--- config.mk ---
export PLATFORM = asap7
export DESIGN_NAME = muldiv_unit_flat
export DESIGN_NICKNAME = d
export VERILOG_FILES = /design/src/rtl/muldiv_unit_if.sv /design/src/rtl/muldiv_unit.sv /design/src/flat_wrapper.sv
export SDC_FILE = /design/constraint.sdc
export NUM_CORES = 1
export LEC_CHECK = 0
export BUFFER_PORTS_ARGS = -buffer_cell BUFx2_ASAP7_75t_R
export CAP_MARGIN = 20
export CORE_UTILIZATION = 45
export CORNER = BC
export CTS_CLUSTER_DIAMETER = 40
export CTS_CLUSTER_SIZE = 40
export DETAILED_ROUTE_END_ITERATION = 8
export PLACE_DENSITY = 0.66
export SYNTH_ARGS = -nofsm -noshare
export SYNTH_HDL_FRONTEND = slang
export SYNTH_SLANG_ARGS = --single-unit
--- constraint.sdc ---
# times in ps, capacitances in fF
create_clock -name clk -period 400 [get_ports clk]
set_input_delay 80 -clock clk [delete_from_list [all_inputs] [get_ports clk]]
set_output_delay 80 -clock clk [all_outputs]
set_load 0.5 [all_outputs]
--- src/rtl/muldiv_unit_if.sv ---
// muldiv_unit_if
//   Request/result bundle between the control unit and the multiply/divide
//   engine.
//   master : control side, drives start/op/a/b and observes the results.
//   slave  : engine side, consumes the request and drives hi/lo/busy/done/
//            div_by_zero.
interface muldiv_unit_if #(
  parameter int WIDTH = 32
);
  logic             start;
  logic             op;
  logic [WIDTH-1:0] a;
  logic [WIDTH-1:0] b;
  logic [WIDTH-1:0] hi;
  logic [WIDTH-1:0] lo;
  logic             busy;
  logic             done;
  logic             div_by_zero;

  modport master (
    output start, op, a, b,
    input  hi, lo, busy, done, div_by_zero
  );

  modport slave (
    input  start, op, a, b,
    output hi, lo, busy, done, div_by_zero
  );
endinterface

--- src/rtl/muldiv_unit.sv ---
// muldiv_unit
//   Multi-cycle signed multiply / divide engine feeding the Hi/Lo registers.
//   One bit is processed per clock on operand magnitudes (shift-add multiply,
//   restoring divide); signs are applied in a final fix-up cycle.
//   Ports:
//     clk    : system clock, rising edge
//     reset  : synchronous, active-high; clears all state
//     bus    : slave side of muldiv_unit_if
//              start/op/a/b in; hi/lo/busy/done/div_by_zero out
//   Timing: request accepted at edge E0, result written at E(WIDTH+1),
//   done high for the single cycle after that edge.
module muldiv_unit #(
  parameter int WIDTH = 32
) (
  input  logic         clk,
  input  logic         reset,
  muldiv_unit_if.slave bus
);
  localparam int CW = $clog2(WIDTH);
  localparam logic [CW-1:0] LAST = CW'(WIDTH - 1);

  typedef enum logic [1:0] {IDLE, RUN, FIX, DONE} state_t;

  state_t           state_q;
  logic             op_q;
  logic             sign_a_q, sign_b_q;
  logic [WIDTH:0]   mag_a_q, mag_b_q;   // one spare bit so |most-negative| fits
  logic [WIDTH:0]   rem_q;              // mul: upper partial product; div: remainder
  logic [WIDTH-1:0] quo_q;              // mul: multiplier / lower product; div: dividend / quotient
  logic [CW-1:0]    cnt_q;
  logic [WIDTH-1:0] hi_q, lo_q;
  logic             busy_q, done_q, dbz_q;

  // Magnitudes of the incoming operands, sign-extended by one bit first.
  logic [WIDTH:0] a_ext, b_ext, mag_a_in, mag_b_in;
  assign a_ext    = {bus.a[WIDTH-1], bus.a};
  assign b_ext    = {bus.b[WIDTH-1], bus.b};
  assign mag_a_in = bus.a[WIDTH-1] ? (WIDTH+1)'(-a_ext) : a_ext;
  assign mag_b_in = bus.b[WIDTH-1] ? (WIDTH+1)'(-b_ext) : b_ext;

  // One iteration of the active algorithm.
  logic [WIDTH:0]   rem_d;
  logic [WIDTH-1:0] quo_d;
  logic [WIDTH:0]   mul_sum;
  logic [WIDTH:0]   shifted;
  logic [WIDTH:0]   diff;

  always_comb begin
    rem_d   = rem_q;
    quo_d   = quo_q;
    mul_sum = quo_q[0] ? (rem_q + mag_a_q) : rem_q;
    shifted = {rem_q[WIDTH-1:0], quo_q[WIDTH-1]};
    diff    = shifted - mag_b_q;
    if (!op_q) begin
      // Add-then-shift right; the low product bits enter quo_q from the top.
      rem_d = {1'b0, mul_sum[WIDTH:1]};
      quo_d = {mul_sum[0], quo_q[WIDTH-1:1]};
    end else if (shifted >= mag_b_q) begin
      rem_d = diff;
      quo_d = {quo_q[WIDTH-2:0], 1'b1};
    end else begin
      rem_d = shifted;
      quo_d = {quo_q[WIDTH-2:0], 1'b0};
    end
  end

  // Sign fix-up of the magnitude results.
  logic [2*WIDTH-1:0] prod_mag, prod_signed;
  logic [WIDTH-1:0]   quo_signed, rem_signed;
  assign prod_mag    = {rem_q[WIDTH-1:0], quo_q};
  assign prod_signed = (sign_a_q ^ sign_b_q) ? -prod_mag : prod_mag;
  assign quo_signed  = (sign_a_q ^ sign_b_q) ? -quo_q : quo_q;
  assign rem_signed  = sign_a_q ? -rem_q[WIDTH-1:0] : rem_q[WIDTH-1:0];

  always_ff @(posedge clk) begin
    if (reset) begin
      state_q  <= IDLE;
      op_q     <= 1'b0;
      sign_a_q <= 1'b0;
      sign_b_q <= 1'b0;
      mag_a_q  <= '0;
      mag_b_q  <= '0;
      rem_q    <= '0;
      quo_q    <= '0;
      cnt_q    <= '0;
      hi_q     <= '0;
      lo_q     <= '0;
      busy_q   <= 1'b0;
      done_q   <= 1'b0;
      dbz_q    <= 1'b0;
    end else begin
      done_q <= 1'b0;
      case (state_q)
        IDLE: begin
          if (bus.start) begin
            op_q     <= bus.op;
            sign_a_q <= bus.a[WIDTH-1];
            sign_b_q <= bus.b[WIDTH-1];
            mag_a_q  <= mag_a_in;
            mag_b_q  <= mag_b_in;
            rem_q    <= '0;
            // Multiply walks the multiplier bits; divide shifts the dividend in.
            quo_q    <= bus.op ? mag_a_in[WIDTH-1:0] : mag_b_in[WIDTH-1:0];
            cnt_q    <= '0;
            dbz_q    <= 1'b0;
            busy_q   <= 1'b1;
            state_q  <= RUN;
          end
        end
        RUN: begin
          rem_q <= rem_d;
          quo_q <= quo_d;
          cnt_q <= cnt_q + 1'b1;
          if (cnt_q == LAST) state_q <= FIX;
        end
        FIX: begin
          if (!op_q) begin
            hi_q <= prod_signed[2*WIDTH-1:WIDTH];
            lo_q <= prod_signed[WIDTH-1:0];
          end else if (mag_b_q == '0) begin
            // Divide by zero: the remainder path already holds |a|, so the
            // signed remainder reproduces a.
            hi_q  <= rem_signed;
            lo_q  <= '1;
            dbz_q <= 1'b1;
          end else begin
            hi_q <= rem_signed;
            lo_q <= quo_signed;
          end
          done_q  <= 1'b1;
          state_q <= DONE;
        end
        DONE: begin
          busy_q  <= 1'b0;
          state_q <= IDLE;
        end
        default: state_q <= IDLE;
      endcase
    end
  end

  assign bus.hi          = hi_q;
  assign bus.lo          = lo_q;
  assign bus.busy        = busy_q;
  assign bus.done        = done_q;
  assign bus.div_by_zero = dbz_q;
endmodule

--- src/flat_wrapper.sv ---
// flat-port wrapper written by rule: the top's interface ports become plain ports
module muldiv_unit_flat 
#(
  parameter int WIDTH = 32
)
  (clk, reset, bus_start, bus_op, bus_a, bus_b, bus_hi, bus_lo, bus_busy, bus_done, bus_div_by_zero);
  muldiv_unit_if #(.WIDTH(WIDTH)) bus_i ();
  input  logic clk;
  input  logic reset;
  input wire logic [$bits(bus_i.start)-1:0] bus_start;
  input wire logic [$bits(bus_i.op)-1:0] bus_op;
  input wire logic [$bits(bus_i.a)-1:0] bus_a;
  input wire logic [$bits(bus_i.b)-1:0] bus_b;
  output wire logic [$bits(bus_i.hi)-1:0] bus_hi;
  output wire logic [$bits(bus_i.lo)-1:0] bus_lo;
  output wire logic [$bits(bus_i.busy)-1:0] bus_busy;
  output wire logic [$bits(bus_i.done)-1:0] bus_done;
  output wire logic [$bits(bus_i.div_by_zero)-1:0] bus_div_by_zero;
  assign bus_i.start = bus_start;
  assign bus_i.op = bus_op;
  assign bus_i.a = bus_a;
  assign bus_i.b = bus_b;
  assign bus_hi = bus_i.hi;
  assign bus_lo = bus_i.lo;
  assign bus_busy = bus_i.busy;
  assign bus_done = bus_i.done;
  assign bus_div_by_zero = bus_i.div_by_zero;
  muldiv_unit #(.WIDTH(WIDTH)) u_core (.clk(clk), .reset(reset), .bus(bus_i));
endmodule
After elaboration in Yosys (flattened, before gate mapping) --
Cells that the tools add are included.
Operators by class: add/subtract/negate cells 8, multiply operators 0, divide/modulo/power cells 0, order comparisons 1, eq/ne operators 8, shift operators 0, mux-type cells 30, bitwise operators 1, reductions and logical operators 10
Operator list (count):
- 2-to-1 mux 32 bit | 8
- 2-to-1 mux 33 bit | 6
- negation 33 bit | 2
- case mux 33 bit (2 select lines) | 1
- 2-to-1 mux 64 bit | 1
- negation 32 bit | 2
- negation 64 bit | 1
- case mux 32 bit (2 select lines) | 1
- adder 33 bit | 1
- >= comparator 33 bit | 1
- logical NOT 33 bit | 1
- subtractor 33 bit | 1
- case mux 5 bit (2 select lines) | 1
- case mux 2 bit (4 select lines) | 1
- AND reduction 2 bit | 4
- 2-to-1 mux 1 bit | 6
- != test 2 x 1 -> 1 bit, second input constant | 3
- nonzero test 2 bit | 3
- adder 5 x 1 -> 5 bit, second input constant | 1
- equality test 5 bit, second input constant | 1
- 2-to-1 mux 5 bit | 1
- equality test 2 bit, second input constant | 2
- 2-to-1 mux 2 bit | 2
- case mux 1 bit (2 select lines) | 2
- other kinds (5) | 5
Word-level totals: flip-flop bits (word level) 208, bits in latches 0, bits in writable memories 0, ROM bits 0, bits of input ports 68, output and inout bits 67, logic and storage cells 72, memories 0

Depth between registers and ports, before layout --
Gate-level depths: netlist of run 1.
depth in word-level cells 5, gate-level depth with buffers 13, depth with buffers taken out 12

Worst setup path after synthesis of run 1 --
No wires, ideal clock.
path kind input port to flip-flop, from in bus_b[3], to reg u_core.quo_q[31], setup time 14.9 ps, arrival time 387.2 ps, data required time 385.1 ps, slack -2.2 ps, stages 10, path buffers 0, cells stage by stage OR5x1 OR5x1 OR4x2 OR4x2 OR4x2 OR3x2 OR4x2 OA211x2 OR3x1 INVx2
On the way: word-level cells in the longest chain between the ends 5
Ends and longest elaborated chain:
- start: declaration | RTL line flat_wrapper.sv:13 | input wire logic [$bits(bus_i.b)-1:0] bus_b;
- negation 33 bit | RTL line muldiv_unit.sv:39 | assign mag_b_in = bus.b[WIDTH-1] ? (WIDTH+1)'(-b_ext) : b_ext;
- 2-to-1 mux 33 bit | RTL line muldiv_unit.sv:39
- 2-to-1 mux 32 bit | RTL line muldiv_unit.sv:103 | quo_q <= bus.op ? mag_a_in[WIDTH-1:0] : mag_b_in[WIDTH-1:0];
- 2-to-1 mux 32 bit | RTL line muldiv_unit.sv:95 | if (bus.start) begin
- case mux 32 bit (2 select lines) | RTL line muldiv_unit.sv:93 | case (state_q)
- end signal: assignment | RTL line muldiv_unit.sv:103
- end signal: assignment | RTL line muldiv_unit.sv:112 | quo_q <= quo_d;
- end: declaration | RTL line muldiv_unit.sv:29 | logic [WIDTH-1:0] quo_q;
Every way passes these cells. The select of a mux whose other input is x is not followed. A chain may end at the register's enable or synchronous reset.

Final worst setup path of run 1 --
from reg u_core.rem_q[4], to reg u_core.quo_q[0]
On the way: word-level cells in the longest chain between the ends 4
Ends and longest elaborated chain:
- start: declaration | RTL line muldiv_unit.sv:28 | logic [WIDTH:0] rem_q;
- start signal: assignment | RTL line muldiv_unit.sv:111 | rem_q <= rem_d;
- >= comparator 33 bit | RTL line muldiv_unit.sv:58 | end else if (shifted >= mag_b_q) begin
- 2-to-1 mux 1 bit | RTL line muldiv_unit.sv:58
- 2-to-1 mux 32 bit | RTL line muldiv_unit.sv:54 | if (!op_q) begin
- case mux 32 bit (2 select lines) | RTL line muldiv_unit.sv:93
Every way passes these cells.

==> impl_results.md, run 1 <==
* Sequential-to-total area share from yosys stat at 0.215
* Die ar. at 724 sq um
* Top cells by area, synth: DFFHQNx1, XNOR2x2, OA211x2, NAND2x1, AO21x1
* Status: completed
* Drt via density at 8.77
* Fin cells at between 2,000 and 3,000
* Final setup viols at 0
* Leakage at roughly 220 nW
* Clock skew at between 10 and 15 ps
* FP Rows at 91
* Die Y at around 27 um
* Hpwl dp at ~6300 um
* Power, Total at between 2 and 3 mW
* Post-synth ARST share at 0
* WL final at 7930 um
* Actual slew at the worst max-slew pin at 185 ps
* Ys Warns at 1
* GRT Util Overall at 0.126
* Worst EP arrival at 419 ps
* Hold Slack at 33.0 ps
* Reg clk slew, reported paths at roughly 47 ps
* 1st-iter DRT viols at 556
* Setup crit end kind: register
* # clock sinks at 206
* Global-route wire length before repair at 11,500 um
* R2R Path Start: u_core.rem_q[4]$_SDFFE_PP0P_
* Root Driver: BUFx8
* Congestion Overflow GR at 0
* Hold buffer count at CTS at 0
* CTS buffer count at 9
* FF+latch count, synth at around 210
* Cell variety after synth at 42
* Worst hold path endpoint: u_core.mag_a_q[0]$_SDFFE_PP0P_
* Synth top area share at 0.215
* VDD IR max at slightly below 5 mV
* DR vias at around 23,000
* Final GP Congestion at 0.659
* IO Pins at between 100 and 150
* Mapped Area at 279 sq um
* Tmin final at between 300 and 400 ps
* WL/cell at around 3.0 um
* Layout Nets at between 2,000 and 3,000
* Initial Util at 0.458
* DR DRC count at 0
* Final Slew Violations at 0
* Post-CTS setup buffers at 0
* Setup CP Type: register to register
* Final ANT Viol Nets at 0
* RSZ-0062 raised after global routing: no
* Syn nets at 2,445
* Hold path startpoint: bus_a[0]
* WHS Path Cells at 2
* Crit Path Max Fanout at 17
* Number of diodes at 0
* Worst EP required at about 450 ps
* Fillers at around 3,200
* M2 wire length at around 2800 um
* Final period utilization at 0.929
* Setup TNS at 0 ps
* Avg Cell Area, Syn at 0.118 sq um
* R2R cell count at 11
* PnR worst setup slack at between 20 and 30 ps
* Power Dens Cells at roughly 8700 mW/mm^2
* Slew headroom at 0.421
* Maxcap violations at 0
* Layout Area Growth over Synthesis at 4.88%
* Die width at approximately 27 um
* Final hold violations at 0
* Bufs on Longest Clock Path at 3
* RR Endpoint: u_core.quo_q[0]$_SDFFE_PP0P_
* Number of placed instances, taps included at between 2,000 and 3,000
* Core area at 610 sq um
* Clk Latency, worst-skew pair at approximately 69 ps
* Flop2flop setup slack at roughly 28 ps
* Fmax at 2690 MHz
* Post-Place Worst Slack at -7.56 ps
* Share of cells above drive strength 1 at 0.455
* Post-Route Utilization at 0.480
* DR WL M3 at roughly 4000 um
* Ys flop type: DFFHQNx1
* DR pass1 iterations at 4
* Largest net degree at the start of global routing at 66
* Post-CTS sizing at 0
* Vias in the first global route at around 20,000
* Placed cell areas at 290 sq um
* Min-delay worst type: primary input to register
* Count of input and output buffers at ~130
* Cells after synthesis at approximately 2,400
* CTS tree: done
* Worst setup SP type: register
* Cell taking the most area after synthesis: DFFHQNx1
* Wire length on M4 at 930 um
* H-tree levels at 1
* Fin area at ~290 sq um
-- power by group --
group          total (mW)  switching (mW)  internal [mW]
registers           0.913          0.0791          0.834
clock network       0.463           0.278          0.185
logic                1.18           0.549          0.632
-- layer usage --
| layer | GRT usage | up-vias |
|---|---|---|
| M1 | - | 8472 |
| M2 | 0.281 | 12733 |
| M3 | 0.269 | 1558 |
| M4 | 0.0357 | 171 |
| M5 | 0.0202 | 2 |
| M6 | 0 | 0 |
| M7 | 0 | - |
-- how the worst max path moves through the flow --
stage,from,end,depth (start not counted)
global placement,bus_b[3],u_core.quo_q[31]$_SDFFE_PP0P_,11
floorplan,bus_b[3],u_core.quo_q[31]$_SDFFE_PP0P_,10
detailed placement,bus_b[3],u_core.quo_q[31]$_SDFFE_PP0P_,11
CTS,u_core.rem_q[4]$_SDFFE_PP0P_,u_core.rem_q[27]$_SDFFE_PP0P_,11
finish,u_core.rem_q[4]$_SDFFE_PP0P_,u_core.quo_q[0]$_SDFFE_PP0P_,11
global route,u_core.rem_q[4]$_SDFFE_PP0P_,u_core.quo_q[0]$_SDFFE_PP0P_,11
-- cells in the mapped netlist, drive strengths merged, types with 26 or more instances --
cell    number
INV        230
DFFHQN     206
OA211      196
NAND2      195
XNOR2      192
BUF        179
AO21       172
AND2       161
OA21       115
OR3        104
AND3        80
OR2         70
AND4        57
XOR2        53
MAJ         51
AO221       50
OAI21       44
AO32        40
NOR2        26
OR4         26
-- area by class of cell --
| type | count | area, sq um | share of cell area |
|---|---|---|---|
| clock inverter | 1 | 0.554 | 0.00189 |
| sequential | 206 | 60.1 | 0.205 |
| clock buffer | 10 | 2.52 | 0.00861 |
| inverter | 230 | 10.1 | 0.0345 |
| multi-input combinational | 1760 | 196 | 0.669 |
| tap | 182 | 5.31 | 0.0181 |
| timing repair buffer | 226 | 18.2 | 0.0622 |
-- state kept, by name, indices dropped and copies added, names as in the netlist, 2 cells and up --
name            count
u_core.mag_b_q     32
u_core.mag_a_q     32
u_core.bus.lo      32
u_core.cnt_q        5
u_core.quo_q       32
u_core.state_q      2
u_core.bus.hi      32
u_core.rem_q       33
-- worst max-delay path: stages, from the launching register on --
cell	delay [ps]
DFFHQNx1	61
INVx1	39
AO22x1	28
AO32x1	28
OAI21x1	15
AO21x1	22
NAND2x1	22
AOI21x1	37
BUFx6f	29
AO21x1	19
OA211x2	26
AOI211x1	12
-- logic make-up (layout without fill, tap and decap cells) --
kind of cell | count (synthesis) | after routing | share of synthesized area
simple gates | 761 | 761 | 0.251
buf+inv | 409 | 467 | 0.0828
compound gates | 701 | 701 | 0.285
xor+xnor | 245 | 245 | 0.141
flops | 206 | 206 | 0.215
fa+ha+maj | 53 | 53 | 0.0254
-- placed cells by master, fill, tap and decap left out, types with 5 or more instances in the layout --
| cell type | instances |
|---|---|
| INVx1 | 227 |
| DFFHQNx1 | 205 |
| OA211x2 | 196 |
| NAND2x1 | 195 |
| XNOR2x2 | 192 |
| AO21x1 | 172 |
| AND2x2 | 161 |
| BUFx2 | 135 |
| OA21x2 | 115 |
| OR3x1 | 99 |
| BUFx3 | 85 |
| AND3x1 | 79 |
| OR2x2 | 68 |
| AND4x1 | 57 |
| XOR2x2 | 53 |
| MAJx2 | 51 |
| AO221x1 | 50 |
| OAI21x1 | 44 |
| AO32x1 | 40 |
| NOR2x1 | 26 |
| AOI21x1 | 22 |
| OR4x1 | 21 |
| AND5x1 | 20 |
| AO22x1 | 16 |
| AOI211x1 | 14 |
| NAND3x1 | 9 |
| OR5x1 | 7 |
| BUFx6f | 7 |
| OA31x2 | 6 |
| NOR3x1 | 6 |
| BUFx16f | 6 |
| OR4x2 | 5 |
| AOI22x1 | 5 |
| OA22x2 | 5 |
| OAI22x1 | 5 |
Note: power is estimated with default switching activity, not from simulation.
==> run 2: changes to the inputs <==
--- a/config.mk
+++ b/config.mk
@@ -9,6 +9,7 @@
 export CAP_MARGIN = 20
 export CORE_UTILIZATION = 45
 export CORNER = BC
+export CTS_BUF_LIST = BUFx2_ASAP7_75t_R BUFx4_ASAP7_75t_R BUFx8_ASAP7_75t_R
 export CTS_CLUSTER_DIAMETER = 40
 export CTS_CLUSTER_SIZE = 40
 export DETAILED_ROUTE_END_ITERATION = 8
==> run 2 against run 1 <==
  * Non-clock buffer count is the same
  * Fmax is 0.93% higher
  * Clock power shrank 18%
  * Worst hold slack lost 1.3 ps
  * Total power fell by 3.2%
  * Combinational power hardly changed
  * Worst setup slack better by 3.4 ps
  * Clock skew shrank 0.70 ps
  * Critical path type unchanged
  * Critical endpoint unchanged
  * Largest power group unchanged
==> impl_results.md, run 2 (synthesis results as in run 1) <==
* Core area at 610 sq um
* Fmax at about 2700 MHz
* Power Dens Cells at 8480 mW/mm^2
* Tmin final at around 370 ps
* Drt via density at 8.77
* Vias in the first global route at between 20,000 and 25,000
* PnR worst setup slack at roughly 32 ps
* Die Y at roughly 27 um
* Final hold violations at 0
* Final ANT Viol Nets at 0
* Post-Route Utilization at 0.478
* Congestion Overflow GR at 0
* Largest register FFs at 33
* Status: completed
* Setup crit end kind: register
* Setup CP Type: register to register
* Worst setup SP type: register
* Post-CTS setup buffers at 0
* Die ar. at a little over 700 sq um
* Fin cells at roughly 2,600
* Final setup viols at 0
* Bufs on Longest Clock Path at 3
* Die width at between 20 and 30 um
* FP Rows at 91
* Crit Path Max Fanout at 17
* DR vias at between 20,000 and 25,000
* Maxcap violations at 0
* Wire length on M4 at just under 1000 um
* Root Driver: BUFx8
* CTS tree: done
* IO Pins at between 100 and 150
* Count of input and output buffers at 134
* Worst EP required at 453 ps
* DR DRC count at 0
* DR pass1 iterations at 4
* RSZ-0062 raised after global routing: no
* Layout Area Growth over Synthesis at 4.56%
* WL/cell at just over 3 um
* Fin area at a little under 300 sq um
* Post-CTS sizing at 0
* VDD IR max at roughly 4.3 mV
* Final period utilization at 0.921
* M2 wire length at 2770 um
* Clock skew at approximately 14 ps
* R2R Path Start: u_core.rem_q[4]$_SDFFE_PP0P_
* Hold path startpoint: bus_a[0]
* Number of placed instances, taps included at between 2,000 and 3,000
* Final Slew Violations at 0
* Number of diodes at 0
* 1st-iter DRT viols at 540
* Global-route wire length before repair at around 12,000 um
* GRT Util Overall at 0.126
* Clk Latency, worst-skew pair at 71 ps
* Register with the highest flop count: u_core.rem_q
* Layout Nets at between 2,000 and 3,000
* Hold buffer count at CTS at 0
* Hpwl dp at around 6300 um
* Hold Slack at 31.7 ps
* Initial Util at 0.458
* Final GP Congestion at approximately 0.66
* Leading cell types in the layout, fill and taps excluded: INVx1, DFFHQNx1, OA211x2, NAND2x1, XNOR2x2
* Slew headroom at 0.435
* Commonest non-fill, non-tap cell in the layout: INVx1
* Worst setup path startpoint: u_core.rem_q[4]$_SDFFE_PP0P_
* H-tree levels at 1
* Reg clk slew, reported paths at approximately 46 ps
* Actual slew at the worst max-slew pin at between 150 and 200 ps
* DR WL M3 at approximately 4000 um
* Worst EP arrival at around 420 ps
* # clock sinks at 206
* Largest net degree at the start of global routing at 66
* Min-delay worst type: primary input to register
* Leakage at about 220 nW
* WL final at 7920 um
* Placed cell areas at 290 sq um
* Share of cells above drive strength 1 at 0.455
* Post-Place Worst Slack at -7.56 ps
* CTS buffer count at 9
-- run 2: cell count changes in the layout (fill, tap and decap cells not counted) --
cell	change
BUFx16f	-6
BUFx8	+6
-- run 2: power breakdown --
part | internal (mW) | switching (mW) | total, mW | leakage, nW
combinational | 0.632 | 0.549 | 1.18 | 181
clock | 0.117 | 0.265 | 0.381 | 1.75
sequential | 0.835 | 0.0791 | 0.914 | 33.6
-- run 2: layer usage --
layer	vias up	GRT usage	share of wire
M1	8471	-	-
M2	12671	0.281	0.35
M3	1619	0.270	0.50
M4	170	0.0355	0.12
M5	4	0.0194	0.025
M6	0	0	0.00025
M7	-	0	0
-- run 2: area by class of cell --
type | count | area [sq um]
repair buffers | 226 | 18.2
inverters | 230 | 10.1
well taps | 182 | 5.31
clock inverters | 1 | 0.554
fillers | 3177 | 318
clock buffers | 10 | 1.65
multi-input cells | 1760 | 196
flip-flops and latches | 206 | 60.1
-- run 2: path summary, 6_finish.rpt --
| check | end | slack [ps] | depth (start not counted) |
|---|---|---|---|
| setup / recovery | u_core.quo_q[0]$_SDFFE_PP0P_ | 32 | 11 |
| hold / removal | u_core.mag_a_q[0]$_SDFFE_PP0P_ | 32 | 2 |
| setup reg to reg | u_core.quo_q[0]$_SDFFE_PP0P_ | 32 | 11 |
| hold reg to reg | u_core.bus.lo[23]$_SDFFE_PP0P_ | 43 | 1 |
-- run 2: per-stage QoR --
step	power, mW	setup TNS, ps
CTS	2.46	0
detailed placement	2.11	-12.2
finish	2.48	0
global placement	2.10	-7.93
global route	2.53	0
floorplan	1.95	0
-- run 2: worst max-delay path, cell delays in order, from the launching register on --
cell	delay, ps
DFFHQNx1	61
INVx1	39
AO22x1	28
AO32x1	28
OAI21x1	15
AO21x1	23
NAND2x1	22
AOI21x1	37
BUFx6f	29
AO21x1	19
OA211x2	26
AOI211x1	11
